**config.mk**
```make
export PLATFORM = ihp-sg13g2
export DESIGN_NAME = fifo_stream_out_flat
export DESIGN_NICKNAME = d
export VERILOG_FILES = /design/src/rtl/fifo_stream_pkg.sv /design/src/rtl/fifo_stream_out_if.sv /design/src/rtl/stream_skid_buf.sv /design/src/rtl/fifo_stream_out.sv /design/src/flat_wrapper.sv
export SDC_FILE = /design/constraint.sdc
export NUM_CORES = 1
export LEC_CHECK = 0
export BUFFER_PORTS_ARGS = -buffer_cell sg13g2_buf_4
export CELL_PAD_IN_SITES_DETAIL_PLACEMENT = 1
export CELL_PAD_IN_SITES_GLOBAL_PLACEMENT = 1
export CORE_MARGIN = 20
export CORE_UTILIZATION = 41
export DETAILED_ROUTE_END_ITERATION = 8
export PLACE_DENSITY = 0.77
export SYNTH_ARGS = -nofsm -noshare
export SYNTH_HDL_FRONTEND = slang
export SYNTH_SLANG_ARGS = --single-unit
```
**constraint.sdc**
```tcl
create_clock -name clk -period 1.1 [get_ports clk]
set_input_delay 0.11 -clock clk [delete_from_list [all_inputs] [get_ports clk]]
set_output_delay 0.11 -clock clk [all_outputs]
set_load 0.01 [all_outputs]
```
**src/rtl/fifo_stream_pkg.sv**
```systemverilog
// Shared types for the FIFO drain stream stage: skid buffer states and the beat layout.
package fifo_stream_pkg;

  localparam int DEF_BITS = 32;

  typedef enum logic [1:0] {ST_EMPTY, ST_ONE, ST_TWO} skid_state_t;

  typedef struct packed {
    logic                last;
    logic [DEF_BITS-1:0] data;
  } beat_t;

endpackage

```
**src/rtl/fifo_stream_out_if.sv**
```systemverilog
// FIFO pop side and valid/ready stream side of the drain stage, bundled as one interface.
interface fifo_stream_out_if
  import fifo_stream_pkg::*;
#(
  parameter int BITS = DEF_BITS
) ();

  logic            pndng;
  logic [BITS-1:0] fifo_dout;
  logic            pop;
  logic [BITS-1:0] m_data;
  logic            m_valid;
  logic            m_last;
  logic            m_ready;

  modport master (
    input  pndng, fifo_dout, m_ready,
    output pop, m_data, m_valid, m_last
  );

  modport slave (
    output pndng, fifo_dout, m_ready,
    input  pop, m_data, m_valid, m_last
  );

endinterface

```
**src/rtl/stream_skid_buf.sv**
```systemverilog
// Two-entry skid buffer: main register drives the stream, skid catches one extra word
// so the upstream pop never waits on downstream ready.
module stream_skid_buf
  import fifo_stream_pkg::*;
#(
  parameter int BITS = DEF_BITS
) (
  input  logic            clk,
  input  logic            rst,
  input  logic            in_valid,
  input  logic [BITS:0]   in_beat,
  output logic            space_ok,
  output logic [BITS-1:0] m_data,
  output logic            m_valid,
  output logic            m_last,
  input  logic            m_ready
);

  skid_state_t   r_state;
  logic [BITS:0] r_main;
  logic [BITS:0] r_skid;
  logic          r_valid;
  logic          w_xfer;

  assign w_xfer   = r_valid & m_ready;
  assign space_ok = (r_state != ST_TWO);
  assign m_valid  = r_valid;
  assign m_data   = r_main[BITS-1:0];
  assign m_last   = r_main[BITS];

  always_ff @(posedge clk) begin
    if (rst) begin
      r_state <= ST_EMPTY;
      r_main  <= '0;
      r_skid  <= '0;
      r_valid <= 1'b0;
    end else begin
      case (r_state)
        ST_EMPTY: begin
          if (in_valid) begin
            r_main  <= in_beat;
            r_valid <= 1'b1;
            r_state <= ST_ONE;
          end
        end
        ST_ONE: begin
          if (in_valid && !w_xfer) begin
            r_skid  <= in_beat;
            r_state <= ST_TWO;
          end else if (in_valid && w_xfer) begin
            r_main  <= in_beat;
          end else if (w_xfer) begin
            r_valid <= 1'b0;
            r_state <= ST_EMPTY;
          end
        end
        ST_TWO: begin
          // Upstream is stalled here, so only a downstream accept can move things.
          if (w_xfer) begin
            r_main  <= r_skid;
            r_state <= ST_ONE;
          end
        end
        default: begin
          r_valid <= 1'b0;
          r_state <= ST_EMPTY;
        end
      endcase
    end
  end

endmodule

```
**src/rtl/fifo_stream_out.sv**
```systemverilog
// FIFO drain stage: pops the FIFO into a registered valid/ready stream, tags burst-final
// beats with m_last and keeps accepted-word and completed-burst counters.
module fifo_stream_out
  import fifo_stream_pkg::*;
#(
  parameter int BITS      = DEF_BITS,
  parameter int BURST_LEN = 4,
  parameter int CNT_W     = 16
) (
  input  logic                 clk,
  input  logic                 rst,
  input  logic                 enable,
  fifo_stream_out_if.master    bus,
  output logic [CNT_W-1:0]     word_cnt,
  output logic [CNT_W-1:0]     burst_cnt
);

  localparam int               IDX_W    = (BURST_LEN > 1) ? $clog2(BURST_LEN) : 1;
  localparam logic [IDX_W-1:0] LAST_IDX = IDX_W'(BURST_LEN - 1);

  logic             w_space_ok;
  logic             w_pop;
  logic             w_tag_last;
  logic             w_xfer;
  logic [IDX_W-1:0] r_idx;
  logic [CNT_W-1:0] r_word_cnt;
  logic [CNT_W-1:0] r_burst_cnt;

  function automatic logic [CNT_W-1:0] sat_inc(input logic [CNT_W-1:0] v);
    return (&v) ? v : v + CNT_W'(1);
  endfunction

  // Pop depends only on registered buffer state, never on m_ready.
  assign w_pop      = enable & bus.pndng & w_space_ok & ~rst;
  assign w_tag_last = (r_idx == LAST_IDX);
  assign w_xfer     = bus.m_valid & bus.m_ready;
  assign bus.pop    = w_pop;
  assign word_cnt   = r_word_cnt;
  assign burst_cnt  = r_burst_cnt;

  stream_skid_buf #(
    .BITS (BITS)
  ) u_skid (
    .clk      (clk),
    .rst      (rst),
    .in_valid (w_pop),
    .in_beat  ({w_tag_last, bus.fifo_dout}),
    .space_ok (w_space_ok),
    .m_data   (bus.m_data),
    .m_valid  (bus.m_valid),
    .m_last   (bus.m_last),
    .m_ready  (bus.m_ready)
  );

  always_ff @(posedge clk) begin
    if (rst) begin
      r_idx       <= '0;
      r_word_cnt  <= '0;
      r_burst_cnt <= '0;
    end else begin
      if (w_pop) begin
        r_idx <= w_tag_last ? '0 : r_idx + IDX_W'(1);
      end
      if (w_xfer) begin
        r_word_cnt <= sat_inc(r_word_cnt);
        if (bus.m_last) begin
          r_burst_cnt <= r_burst_cnt + CNT_W'(1);
        end
      end
    end
  end

endmodule

```
**src/flat_wrapper.sv**
```systemverilog
// flat-port wrapper written by rule: the top's interface ports become plain ports
module fifo_stream_out_flat import fifo_stream_pkg::*;
#(
  parameter int BITS      = DEF_BITS,
  parameter int BURST_LEN = 4,
  parameter int CNT_W     = 16
)
  (clk, rst, enable, word_cnt, burst_cnt, bus_pndng, bus_fifo_dout, bus_m_ready, bus_pop, bus_m_data, bus_m_valid, bus_m_last);
  fifo_stream_out_if #(.BITS(BITS)) bus_i ();
  input  logic clk;
  input  logic rst;
  input  logic enable;
  output logic [CNT_W-1:0] word_cnt;
  output logic [CNT_W-1:0] burst_cnt;
  input wire logic [$bits(bus_i.pndng)-1:0] bus_pndng;
  input wire logic [$bits(bus_i.fifo_dout)-1:0] bus_fifo_dout;
  input wire logic [$bits(bus_i.m_ready)-1:0] bus_m_ready;
  output wire logic [$bits(bus_i.pop)-1:0] bus_pop;
  output wire logic [$bits(bus_i.m_data)-1:0] bus_m_data;
  output wire logic [$bits(bus_i.m_valid)-1:0] bus_m_valid;
  output wire logic [$bits(bus_i.m_last)-1:0] bus_m_last;
  assign bus_i.pndng = bus_pndng;
  assign bus_i.fifo_dout = bus_fifo_dout;
  assign bus_i.m_ready = bus_m_ready;
  assign bus_pop = bus_i.pop;
  assign bus_m_data = bus_i.m_data;
  assign bus_m_valid = bus_i.m_valid;
  assign bus_m_last = bus_i.m_last;
  fifo_stream_out #(.BITS(BITS), .BURST_LEN(BURST_LEN), .CNT_W(CNT_W)) u_core (.clk(clk), .rst(rst), .enable(enable), .bus(bus_i), .word_cnt(word_cnt), .burst_cnt(burst_cnt));
endmodule
```
==> results.toml, run 1 <==
[yosys]
yosys.area.top_type_share = 0.509
avgSynthCellArea_um2 = 17.0
yosys_warnings = 1
synth-seq-cells = 103
yosysUniqueCellTypes = 33
yosys-top-cells-area = "dfrbpq_1 (51%), nand2_1 (8.2%), mux2_1 (6.2%), a21oi_1 (5.5%), a21oi_2 (4.4%)"
yosysSeqAreaShare = 0.509
synth_cells = 584
yosys.area.top_type = "dfrbpq_1"
synth_area_mm2 = 0.00991

[floorplan]
top_level_ports = 104
core_area_mm2 = 0.0234
dieWidth_um = 196
row_count = 40
die_h_um = 196
dieArea_mm2 = 0.0382
tap_cells = 0
start_util = 0.423

[power]
power_mw = 9.17
switching_power_mw = 1.45
swShare = 0.158
vdd_drop_max_mv = 18.2
combPwrFrac = 0.062
power_frac_seq = 0.564
p_per_area_mw_per_mm2 = 634
clockPowerShare = 0.374
p_int_mw = 7.72
power_leakage_nw = 572

[min_path]
min_from = "bus_m_ready"
min_to = "u_core.u_skid.m_valid$_SDFFE_PP0P_"
hold_class = "in2reg"
min_path_cells = 4

[placed_design]
place_ws_ns = -0.0501
numPortBuffers = 103
hpwl_um = 16800
place_area_mm2 = 0.0126
place.gp.congestion = 0.560

[critical_path]
crit_path_start_kind = "flip-flop"
critPathMaxStageDelay_ns = 0.22
path_cells = "buf_1 > nand4_1 > buf_2 > or3_1 > o21ai_1 > a21oi_1"
crit_path_top_delay_cell = "dfrbpq_2"
end_kind = "flip-flop"
regToRegStartpoint = "u_core.u_skid.m_valid$_SDFFE_PP0P_"
cp.required_ns = 1.28
path_class = "reg2reg"
cp.arrival_ns = 1.29
crit_fanout = 7
r2r-end = "u_core.word_cnt[11]$_SDFFE_PP0P_"
rrSetupSlack_ns = -0.02
rr_worst_depth = 6

[final_layout]
drive_gt1_frac = 0.273
fill_cells = 1550
postLayoutCellArea_mm2 = 0.0145
antenna_cells = 0
nets = 952
area_growth_pct = 46.0

[cts]
cts_tree = "done"
clock_latency_ns = 0.30
cts_made_buffers = 17
clkSinkCount = 103
cts_root_buffer = "buf_8"
clockBufferDepth = 2
clkTransAtPathRegs_ns = 0.03
htree_num_levels = 4

[sta]
tightestPinTransition_ns = 0.264
period_minus_slack_ns = 1.12
rsz0062_at_grt = "yes"
setup_slack_ns = -0.0175
relSlewSlack = 0.895
drv_fanout = 1
skew_ns = 0.00491
slew_viol_final = 0
setup_violations = 1
finalCritPeriodShare = 1.02
finalHoldViolCount = 0
tns_ns = -0.0175
max_clock_freq_mhz = 895

[route]
num_vias = 4865
wl_per_cell_um = 24.4
firstDrtPassIters = 4
detail_route.iter0.violations = 184
drc = 0
dr_wl_metal4_um = 179
drt-metal2-wl_um = 13400
postRouteAntennaNets = 0
wl_metal3_um = 9030
vias_per_cell = 5.24
finalWirelength_um = 22700

[grt]
grt_antenna_before_repair = 0
grt_use_metal2 = 0.214
grt_use_total = 0.0795
grt_util_metal4 = 0
grtUsagemetal3 = 0.115
grt-ovfl-total = 0
grt_pass1_vias = 5310
grt_first_pass_wirelength_um = 35400
busiest_layer = "Metal2"
grt_max_degree = 17

[run]
cap_violations = 0

[outcome]
outcome = "complete, but fails checks"
violations = "fanout limit, setup timing"
==> registers in the layout, summed over array words and instances (netlist names) <==
| register | flops |
|---|---|
| u_core.burst_cnt | 16 |
| u_core.r_idx | 2 |
| u_core.u_skid.m_valid | 1 |
| u_core.word_cnt | 16 |
| u_core.u_skid.r_main | 33 |
| u_core.u_skid.r_skid | 33 |
| u_core.u_skid.r_state | 2 |
==> area by class of cell <==
type / count / area [µm²] / share of cell area
clock buffers: 23 / 793 / 0.0548
clock inverters: 9 / 49.0 / 0.00338
inverters: 11 / 61.7 / 0.00426
multi-input cells: 423 / 4380 / 0.303
flip-flops and latches: 103 / 5050 / 0.349
tie cells: 103 / 748 / 0.0516
repair buffers: 256 / 3390 / 0.234
==> cells in the final DEF, fill, tap and decap left out, types with 2 or more instances in the layout <==
cell type,n
dfrbpq_2,5
buf_8,15
inv_1,19
or3_1,8
nor2b_1,36
a21oi_2,34
nand3b_1,6
nor2_2,3
mux2_1,34
buf_2,21
nand2b_1,4
buf_16,20
nor2_1,18
nor4_2,2
buf_4,113
nand4_1,10
nand3_1,11
xor2_1,3
or4_1,2
buf_1,78
nand2_2,32
dfrbpq_1,98
o21ai_1,20
nor3_1,11
nor2b_2,2
nand2_1,110
a21oi_1,56
nor3_2,3
xnor2_1,7
tiehi,103
dlygate4sd3_1,32
and2_1,3
==> logic make-up (layout without fill, tap and decap cells) <==
family,after synthesis,after routing,share of synthesized area
AND/OR/NAND/NOR,266,266,0.237
AO/OA/AOI/OAI,113,113,0.121
flip-flops,103,103,0.509
buffers and inverters,57,299,0.0551
multiplexers,34,34,0.0622
XOR/XNOR,10,10,0.0146
other,1,103,0.000732
==> per-stage QoR <==
step | util | hold slack, ns | instances
6_report | 0.617 | 0.0784 | 928
5_1_grt | 0.617 | 0.0616 | 928
4_1_cts | 0.601 | 0.0562 | 909
3_5_place_dp | 0.539 | 0.282 | 837
3_3_place_gp | 0.539 | 0.278 | 837
2_1_floorplan | - | 0.209 | 686
==> synth_stat cells (all sizes together) <==
| cell type | n |
|---|---|
| a21o | 1 |
| a21oi | 90 |
| nor2b | 38 |
| or4 | 2 |
| nand3 | 11 |
| or3 | 8 |
| inv | 11 |
| nor2 | 21 |
| nand4 | 10 |
| mux2 | 34 |
| tiehi | 1 |
| and2 | 4 |
| nor3 | 14 |
| o21ai | 20 |
| a221oi | 1 |
| nand2b | 4 |
| xor2 | 3 |
| a22oi | 1 |
| dfrbpq | 103 |
| nor4 | 2 |
| nand2 | 142 |
| and4 | 2 |
| and3 | 1 |
| xnor2 | 7 |
| or2 | 1 |
| buf | 46 |
| nand3b | 6 |
==> critical path, delay by kind of cell, from the launching register on <==
family	cells	cell delay, ns
AND/OR/NAND/NOR	2	0.34
buffers and inverters	2	0.23
flip-flops	1	0.22
AO/OA/AOI/OAI	2	0.21
==> layer usage <==
layer	vias to the layer above	part of all wire
Metal3	33	0.40
Metal5	-	0
Metal1	2610	-
Metal2	2222	0.59
Metal4	0	0.0079
==> power groups by stage <==
stage               logic (mW)  clock network (mW)  registers, mW
finish                   0.566                3.43           5.17
global route             0.618                3.65           5.18
floorplan                0.239                   0           5.22
CTS                      0.542                3.49           5.17
global placement         0.454                   0           5.22
detailed placement       0.462                   0           5.22
==> what timing repair did <==
item                                   in CTS  in global routing
hold buffers                               32                  0
endpoints found under the hold margin      32                  0
setup endpoints to repair                  26                 69
gates resized for setup                    11                 35
pin swaps                                   4                 18
setup buffers                               8                 20
==> worst max-delay path by stage <==
stage / start / end / slack [ns] / depth (start not counted)
2_1_floorplan: u_core.u_skid.m_valid$_SDFFE_PP0P_ / u_core.u_skid.r_skid[18]$_SDFFE_PP0P_ / -0.04 / 7
3_3_place_gp: u_core.u_skid.r_state[1]$_SDFFE_PP0P_ / u_core.u_skid.r_main[23]$_SDFFE_PP0P_ / -0.02 / 6
3_5_place_dp: u_core.u_skid.r_state[1]$_SDFFE_PP0P_ / u_core.u_skid.r_main[24]$_SDFFE_PP0P_ / -0.05 / 6
4_1_cts: u_core.u_skid.r_state[1]$_SDFFE_PP0P_ / bus_pop / -0.02 / 5
5_1_grt: u_core.u_skid.m_valid$_SDFFE_PP0P_ / u_core.word_cnt[11]$_SDFFE_PP0P_ / -0.09 / 6
6_report: u_core.u_skid.m_valid$_SDFFE_PP0P_ / u_core.word_cnt[11]$_SDFFE_PP0P_ / -0.02 / 6
Note: power is estimated with default switching activity, not from simulation.
==> run 2, diff against run 1 <==
- GPL_TIMING_DRIVEN: unset -> 0
==> run 2 against run 1 <==
  * The run still ends with fanout limit, setup timing unresolved
  * Power increased by 1.3%
  * First-iteration DRC count increased by 61%
  * Global-route usage increased by 1.0 points
  * Core utilization increased by 4.1 points
  * Combinational power increased by 15%
  * Hold slack got worse by 0.026 ns
  * Highest routed layer unchanged
  * Die area unchanged
  * Routed wire length increased by 22%
  * Fmax decreased by 4.6%
==> results.toml, run 2 (synthesis results as in run 1) <==
[sta]
period_minus_slack_ns = 1.17
skew_ns = 0.00457
rsz0062_at_grt = "yes"
max_clock_freq_mhz = 854
relSlewSlack = 0.894
setup_violations = 31
finalHoldViolCount = 0
slew_viol_final = 0
timing.hold.ws_ns = 0.0527
drv_fanout = 1
setup_slack_ns = -0.0709
tns_ns = -0.510
finalCritPeriodShare = 1.06
tightestPinTransition_ns = 0.266

[power]
p_int_mw = 7.76
switching_power_mw = 1.53
swShare = 0.164
p_per_area_mw_per_mm2 = 602
combPwrFrac = 0.070
power_leakage_nw = 537
vdd_drop_max_mv = 18.1
power_frac_seq = 0.557
clockPowerShare = 0.373
power_mw = 9.29

[grt]
grt_use_total = 0.0897
grt_antenna_before_repair = 0
grt_pass1_vias = 5417
grt-ovfl-total = 0
grt_first_pass_wirelength_um = 39200
grt_max_degree = 17

[run]
cap_violations = 0

[route]
dr_wl_metal4_um = 511
drc = 0
wl_metal3_um = 10800
finalWirelength_um = 27700
postRouteAntennaNets = 0
wl_per_cell_um = 29.1
drt-metal2-wl_um = 16400
vias_per_cell = 5.45
detail_route.iter0.violations = 297
firstDrtPassIters = 4
num_vias = 5183
dr.max_layer_used = "Metal4"

[floorplan]
dieWidth_um = 196
top_level_ports = 104
start_util = 0.423
tap_cells = 0
row_count = 40
core_area_mm2 = 0.0234
die_h_um = 196
dieArea_mm2 = 0.0382

[critical_path]
rrSetupSlack_ns = -0.07
end_kind = "flip-flop"
r2r-end = "u_core.burst_cnt[14]$_SDFFE_PP0P_"
regToRegStartpoint = "u_core.burst_cnt[7]$_SDFFE_PP0P_"
crit_path_top_delay_cell = "or4_1"
cp.arrival_ns = 1.34
rr_worst_depth = 6
path_class = "reg2reg"
path_cells = "buf_2 > and3_1 > nand3_1 > buf_4 > or4_1 > a21oi_2"
path_buf_inv = 2
crit_fanout = 6
crit_cells = 6
crit_path_start_kind = "flip-flop"
cp_top_family = "simple AND/OR/NAND/NOR gates"
critPathMaxStageDelay_ns = 0.21
cp.required_ns = 1.27

[outcome]
violations = "fanout limit, setup timing"
outcome = "complete, but fails checks"

[final_layout]
layout_common_cells = "buf_4 (106), tiehi (103), dfrbpq_1 (86)"
top_regs = "u_core.u_skid.r_main (33), u_core.u_skid.r_skid (33)"
area_growth_pct = 55.8
mostFrequentLayoutCell = "buf_4"
antenna_cells = 0
nets = 975
fill_cells = 1433
drive_gt1_frac = 0.338

[min_path]
min_path_cells = 4
min_to = "u_core.word_cnt[10]$_SDFFE_PP0P_"
min_from = "rst"
hold_class = "in2reg"

[cts]
clock_latency_ns = 0.30
clkTransAtPathRegs_ns = 0.03
htree_num_levels = 4
clockBufferDepth = 2
clkSinkCount = 103
cts_tree = "done"
cts_made_buffers = 17
cts_root_buffer = "buf_8"

[placed_design]
place.gp.congestion = 0.553
numPortBuffers = 102
hpwl_um = 18400
place_ws_ns = -0.695
[run 2: cell types whose count changed in the layout (fill, tap and decap cells not counted), moves of 6 or more]
cell      previous run  this run
buf_4              113       106
nor3_2               3         9
buf_1               78        85
dfrbpq_1            98        86
dfrbpq_2             5        17
nor3_1              11         5
nand2_2             32        61
nand2_1            110        81
buf_16              20        35
[run 2: power groups by stage]
stage / clock network [mW] / registers (mW) / logic [mW]
after global routing: 3.65 / 5.18 / 0.700
after detailed placement: 0 / 5.22 / 0.478
after CTS: 3.50 / 5.18 / 0.610
after global placement: 0 / 5.22 / 0.445
final: 3.46 / 5.18 / 0.651
after floorplan: 0 / 5.22 / 0.239
[run 2: through the flow]
step	util	cell area [µm²]	cells
4_1_cts	0.627	14700	930
2_1_floorplan	-	10700	686
3_3_place_gp	0.518	12200	788
3_5_place_dp	0.529	12400	822
5_1_grt	0.659	15400	951
6_report	0.659	15400	951
[run 2: worst register-to-register path, stage by stage, from the launching register on]
cell and delay, ns:
dfrbpq_1 0.18, buf_2 0.11, and3_1 0.19, nand3_1 0.15, buf_4 0.12, or4_1 0.21, a21oi_2 0.08
[run 2: repair_timing]
item / in CTS / in global routing
gates resized for setup: 86 / 90
endpoints found under the setup margin: 96 / 92
hold buffers: 32 / 0
setup buffers: 51 / 26
hold endpoints to repair: 32 / 0
pin swaps: 14 / 52
[run 2: how the worst max path moves through the flow]
stage	startpoint	slack [ns]	end
CTS	u_core.u_skid.m_valid$_SDFFE_PP0P_	-0.04	u_core.burst_cnt[12]$_SDFFE_PP0P_
global placement	u_core.u_skid.m_valid$_SDFFE_PP0P_	-0.25	u_core.u_skid.r_skid[22]$_SDFFE_PP0P_
finish	u_core.burst_cnt[7]$_SDFFE_PP0P_	-0.07	u_core.burst_cnt[14]$_SDFFE_PP0P_
global route	u_core.u_skid.m_valid$_SDFFE_PP0P_	-0.15	u_core.word_cnt[11]$_SDFFE_PP0P_
floorplan	u_core.u_skid.m_valid$_SDFFE_PP0P_	-0.04	u_core.u_skid.r_skid[18]$_SDFFE_PP0P_
detailed placement	u_core.u_skid.m_valid$_SDFFE_PP0P_	-0.70	u_core.u_skid.r_skid[26]$_SDFFE_PP0P_
[run 2: area by class of cell]
type,count,area (µm²),area share
Sequential cell,103,5080,0.329
Multi-Input combinational cell,423,4560,0.295
Timing Repair Buffer,240,3510,0.227
Clock buffer,23,793,0.0513
Tie cell,103,748,0.0484
Buffer,39,651,0.0422
Inverter,11,61.7,0.00399
Clock inverter,9,49.0,0.00317
[run 2: per-layer routing]
| metal | global-route usage | up-vias |
|---|---|---|
| Metal1 | - | 2671 |
| Metal2 | 0.239 | 2438 |
| Metal4 | 0.000578 | 0 |
| Metal5 | 0 | - |
| Metal3 | 0.131 | 74 |
==> run 3, diff against run 2 <==
- ABC_AREA: unset -> 1
- CORE_UTILIZATION: 41 -> 39
- PLACE_DENSITY: 0.77 -> 0.76
==> run 3 against run 2 <==
  * The run still ends with fanout limit, setup timing unresolved
  * Routed wire length up 18%
  * Sequential cell count unchanged
  * Cell area down 1.6%
  * Hold slack worse by 0.034 ns
  * Register-to-register slack worse by 0.75 ns
  * Non-clock buffer count up 18
  * Global-route usage up 1.5 points
  * Fmax down 39%
  * Via count up 9.8%
  * Area after synthesis down 11%
  * Largest power group unchanged
==> results.toml, run 3 <==
[outcome]
outcome = "complete, but fails checks"
violations = "fanout limit, setup timing"

[route]
finalWirelength_um = 32600
num_vias = 5690
wl_per_cell_um = 34.1
detail_route.iter0.violations = 426
vias_per_cell = 5.95
postRouteAntennaNets = 0
firstDrtPassIters = 4
drc = 0

[sta]
skew_ns = 0.00599
finalHoldViolCount = 0
rsz0062_at_grt = "yes"
setup_violations = 94
tightestPinTransition_ns = 0.327
slew_viol_final = 0
relSlewSlack = 0.870
drv_fanout = 1
timing.hold.ws_ns = 0.0189
max_clock_freq_mhz = 520
period_minus_slack_ns = 1.92
setup_slack_ns = -0.823
finalCritPeriodShare = 1.75

[min_path]
min_to = "u_core.u_skid.r_skid[30]$_SDFFE_PP0P_"
min_path_cells = 3
hold_class = "in2reg"
min_from = "bus_fifo_dout[30]"

[final_layout]
layout_common_cells = "buf_1 (120), buf_4 (106), tiehi (103)"
area_growth_pct = 71.3
top_regs = "u_core.u_skid.r_main (33), u_core.u_skid.r_skid (33)"
postLayoutCellArea_mm2 = 0.0152
mostFrequentLayoutCell = "buf_1"
nets = 980
drive_gt1_frac = 0.338
fin_cells = 956
antenna_cells = 0
fin_util = 0.686

[critical_path]
crit_fanout = 6
critPathMaxStageDelay_ns = 0.20
cp.arrival_ns = 2.09
crit_path_top_delay_cell = "dfrbpq_2"
cp_top_family = "simple AND/OR/NAND/NOR gates"
crit_path_start_kind = "flip-flop"
path_class = "reg2reg"
rrSetupSlack_ns = -0.82
path_buf_inv = 3
end_kind = "flip-flop"
r2r-end = "u_core.word_cnt[1]$_SDFFE_PP0P_"
path_cells = "nand2_2 > nor2_2 > nand2_2 > nor2_2 > nand3_1 > nor2b_2 > nand2_2 > nor2_2 > nand4_1 > buf_2 > nor2_2 > nand2_2 > buf_8 > buf_1 > nand3_1 > nand2_1 > nor2_1"
regToRegStartpoint = "u_core.word_cnt[1]$_SDFFE_PP0P_"
cp.required_ns = 1.27
rr_worst_depth = 17

[floorplan]
die_h_um = 191
row_count = 39
core_area_mm2 = 0.0221
tap_cells = 0
dieArea_mm2 = 0.0364
start_util = 0.400
dieWidth_um = 191
top_level_ports = 104

[grt]
grt_max_degree = 17
grt-ovfl-total = 0
grt_use_total = 0.105
grt_antenna_before_repair = 0
grt_first_pass_wirelength_um = 42300
grt_pass1_vias = 5591

[placed_design]
numPortBuffers = 102
place.gp.congestion = 0.529
place_area_mm2 = 0.0114
dp.cells = 797
hpwl_um = 17200

[cts]
htree_num_levels = 4
clockBufferDepth = 2
clkTransAtPathRegs_ns = 0.03
cts_made_buffers = 17
clkSinkCount = 103
cts_tree = "done"
cts_root_buffer = "buf_8"
clock_latency_ns = 0.31

[yosys]
synth_most_common_cell = "a21oi_1"
yosysUniqueCellTypes = 26
ys_top_cells_by_count = "a21oi_1 (118), dfrbpq_1 (103), o21ai_1 (75)"
synth.area.mux_share = 0
yosys.area.top_type = "dfrbpq_1"
synth-simple-area-share = 0.150
avgSynthCellArea_um2 = 15.9
yosys_warnings = 1
ys.flop_type = "dfrbpq_1"
synth_cells = 559
synth_comb_area_leader = "compound AO/OA/AOI/OAI gates"
yosys-top-cells-area = "dfrbpq_1 (57%), a21oi_1 (12%), o21ai_1 (7.7%), nor2_1 (5.4%), inv_1 (3.7%)"
synth_area_mm2 = 0.00887
yosys.area.top_type_share = 0.569
synth-seq-cells = 103
synth_compound_area_frac = 0.201
synth-xor-area-share = 0.00655
yosysSeqAreaShare = 0.569

[run]
cap_violations = 0

[power]
vdd_drop_max_mv = 7.75
p_per_area_mw_per_mm2 = 654
power_leakage_nw = 473
-- run 3: changes by cell type in the layout (fill, tap and decap cells not counted), moves of 12 or more --
cell,change
nor2_2,+16
nand2_2,-40
mux2_1,-34
nor2_1,+33
nand2_1,-64
buf_1,+35
a21oi_2,+12
a21oi_1,+17
inv_1,+42
nor2b_1,-34
o21ai_1,+55
dlygate4sd3_1,-30
-- run 3: through the flow --
| stage | TNS (ns) | setup WS, ns | total power, mW |
|---|---|---|---|
| 2_1_floorplan | -7.81 | -0.466 | 5.65 |
| 3_3_place_gp | -38.55 | -0.696 | 5.94 |
| 3_5_place_dp | -71.20 | -0.984 | 6.00 |
| 6_report | -33.45 | -0.823 | 9.93 |
| 4_1_cts | -22.52 | -0.508 | 9.74 |
| 5_1_grt | -39.13 | -0.957 | 10.2 |
-- run 3: report_power, final --
group / switching [mW] / internal [mW]
clock: 1.25 / 2.27
sequential: 0.0663 / 5.27
combinational: 0.523 / 0.550
-- run 3: cell type report --
| type | instances | area, µm² |
|---|---|---|
| fillers | 1368 | 6960 |
| flip-flops and latches | 103 | 5060 |
| repair buffers | 269 | 4040 |
| multi-input cells | 358 | 3610 |
| clock buffers | 23 | 793 |
| tie cells | 103 | 748 |
| plain buffers | 28 | 494 |
| inverters | 63 | 392 |
| clock inverters | 9 | 49.0 |
-- run 3: cell families after synthesis --
family,Yosys count
xor+xnor,4
compound gates,195
flops,103
buf+inv,97
other cells,1
simple gates,159
-- run 3: layer usage --
metal | vias up | part of all wire | wire length, µm | GRT usage
Metal1 | 2630 | - | - | -
Metal5 | - | 0.00037 | 12 | 0
Metal2 | 2782 | 0.56 | 18300 | 0.288
Metal4 | 4 | 0.070 | 2280 | 0.00271
Metal3 | 274 | 0.37 | 12000 | 0.145
-- run 3: worst max path at each step --
| stage | cells after the start | startpoint | endpoint |
|---|---|---|---|
| 3_3_place_gp | 14 | u_core.word_cnt[1]$_SDFFE_PP0P_ | u_core.word_cnt[11]$_SDFFE_PP0P_ |
| 3_5_place_dp | 13 | rst | u_core.u_skid.r_main[16]$_SDFFE_PP0P_ |
| 5_1_grt | 17 | u_core.word_cnt[1]$_SDFFE_PP0P_ | u_core.word_cnt[1]$_SDFFE_PP0P_ |
| 4_1_cts | 17 | u_core.word_cnt[1]$_SDFFE_PP0P_ | u_core.word_cnt[4]$_SDFFE_PP0P_ |
| 6_report | 17 | u_core.word_cnt[1]$_SDFFE_PP0P_ | u_core.word_cnt[1]$_SDFFE_PP0P_ |
| 2_1_floorplan | 14 | u_core.word_cnt[0]$_SDFFE_PP0P_ | u_core.word_cnt[6]$_SDFFE_PP0P_ |
-- run 3: what timing repair did --
item	in CTS	in global routing
hold buffers	2	0
setup endpoints to repair	98	98
hold endpoints to repair	2	0
resized for setup	204	81
setup buffers	113	41
pin swaps	51	45
-- run 3: tightest hold or removal path: stages --
cell and delay [ns]:
buf_4 0.06, o21ai_1 0.08, a21oi_1 0.03
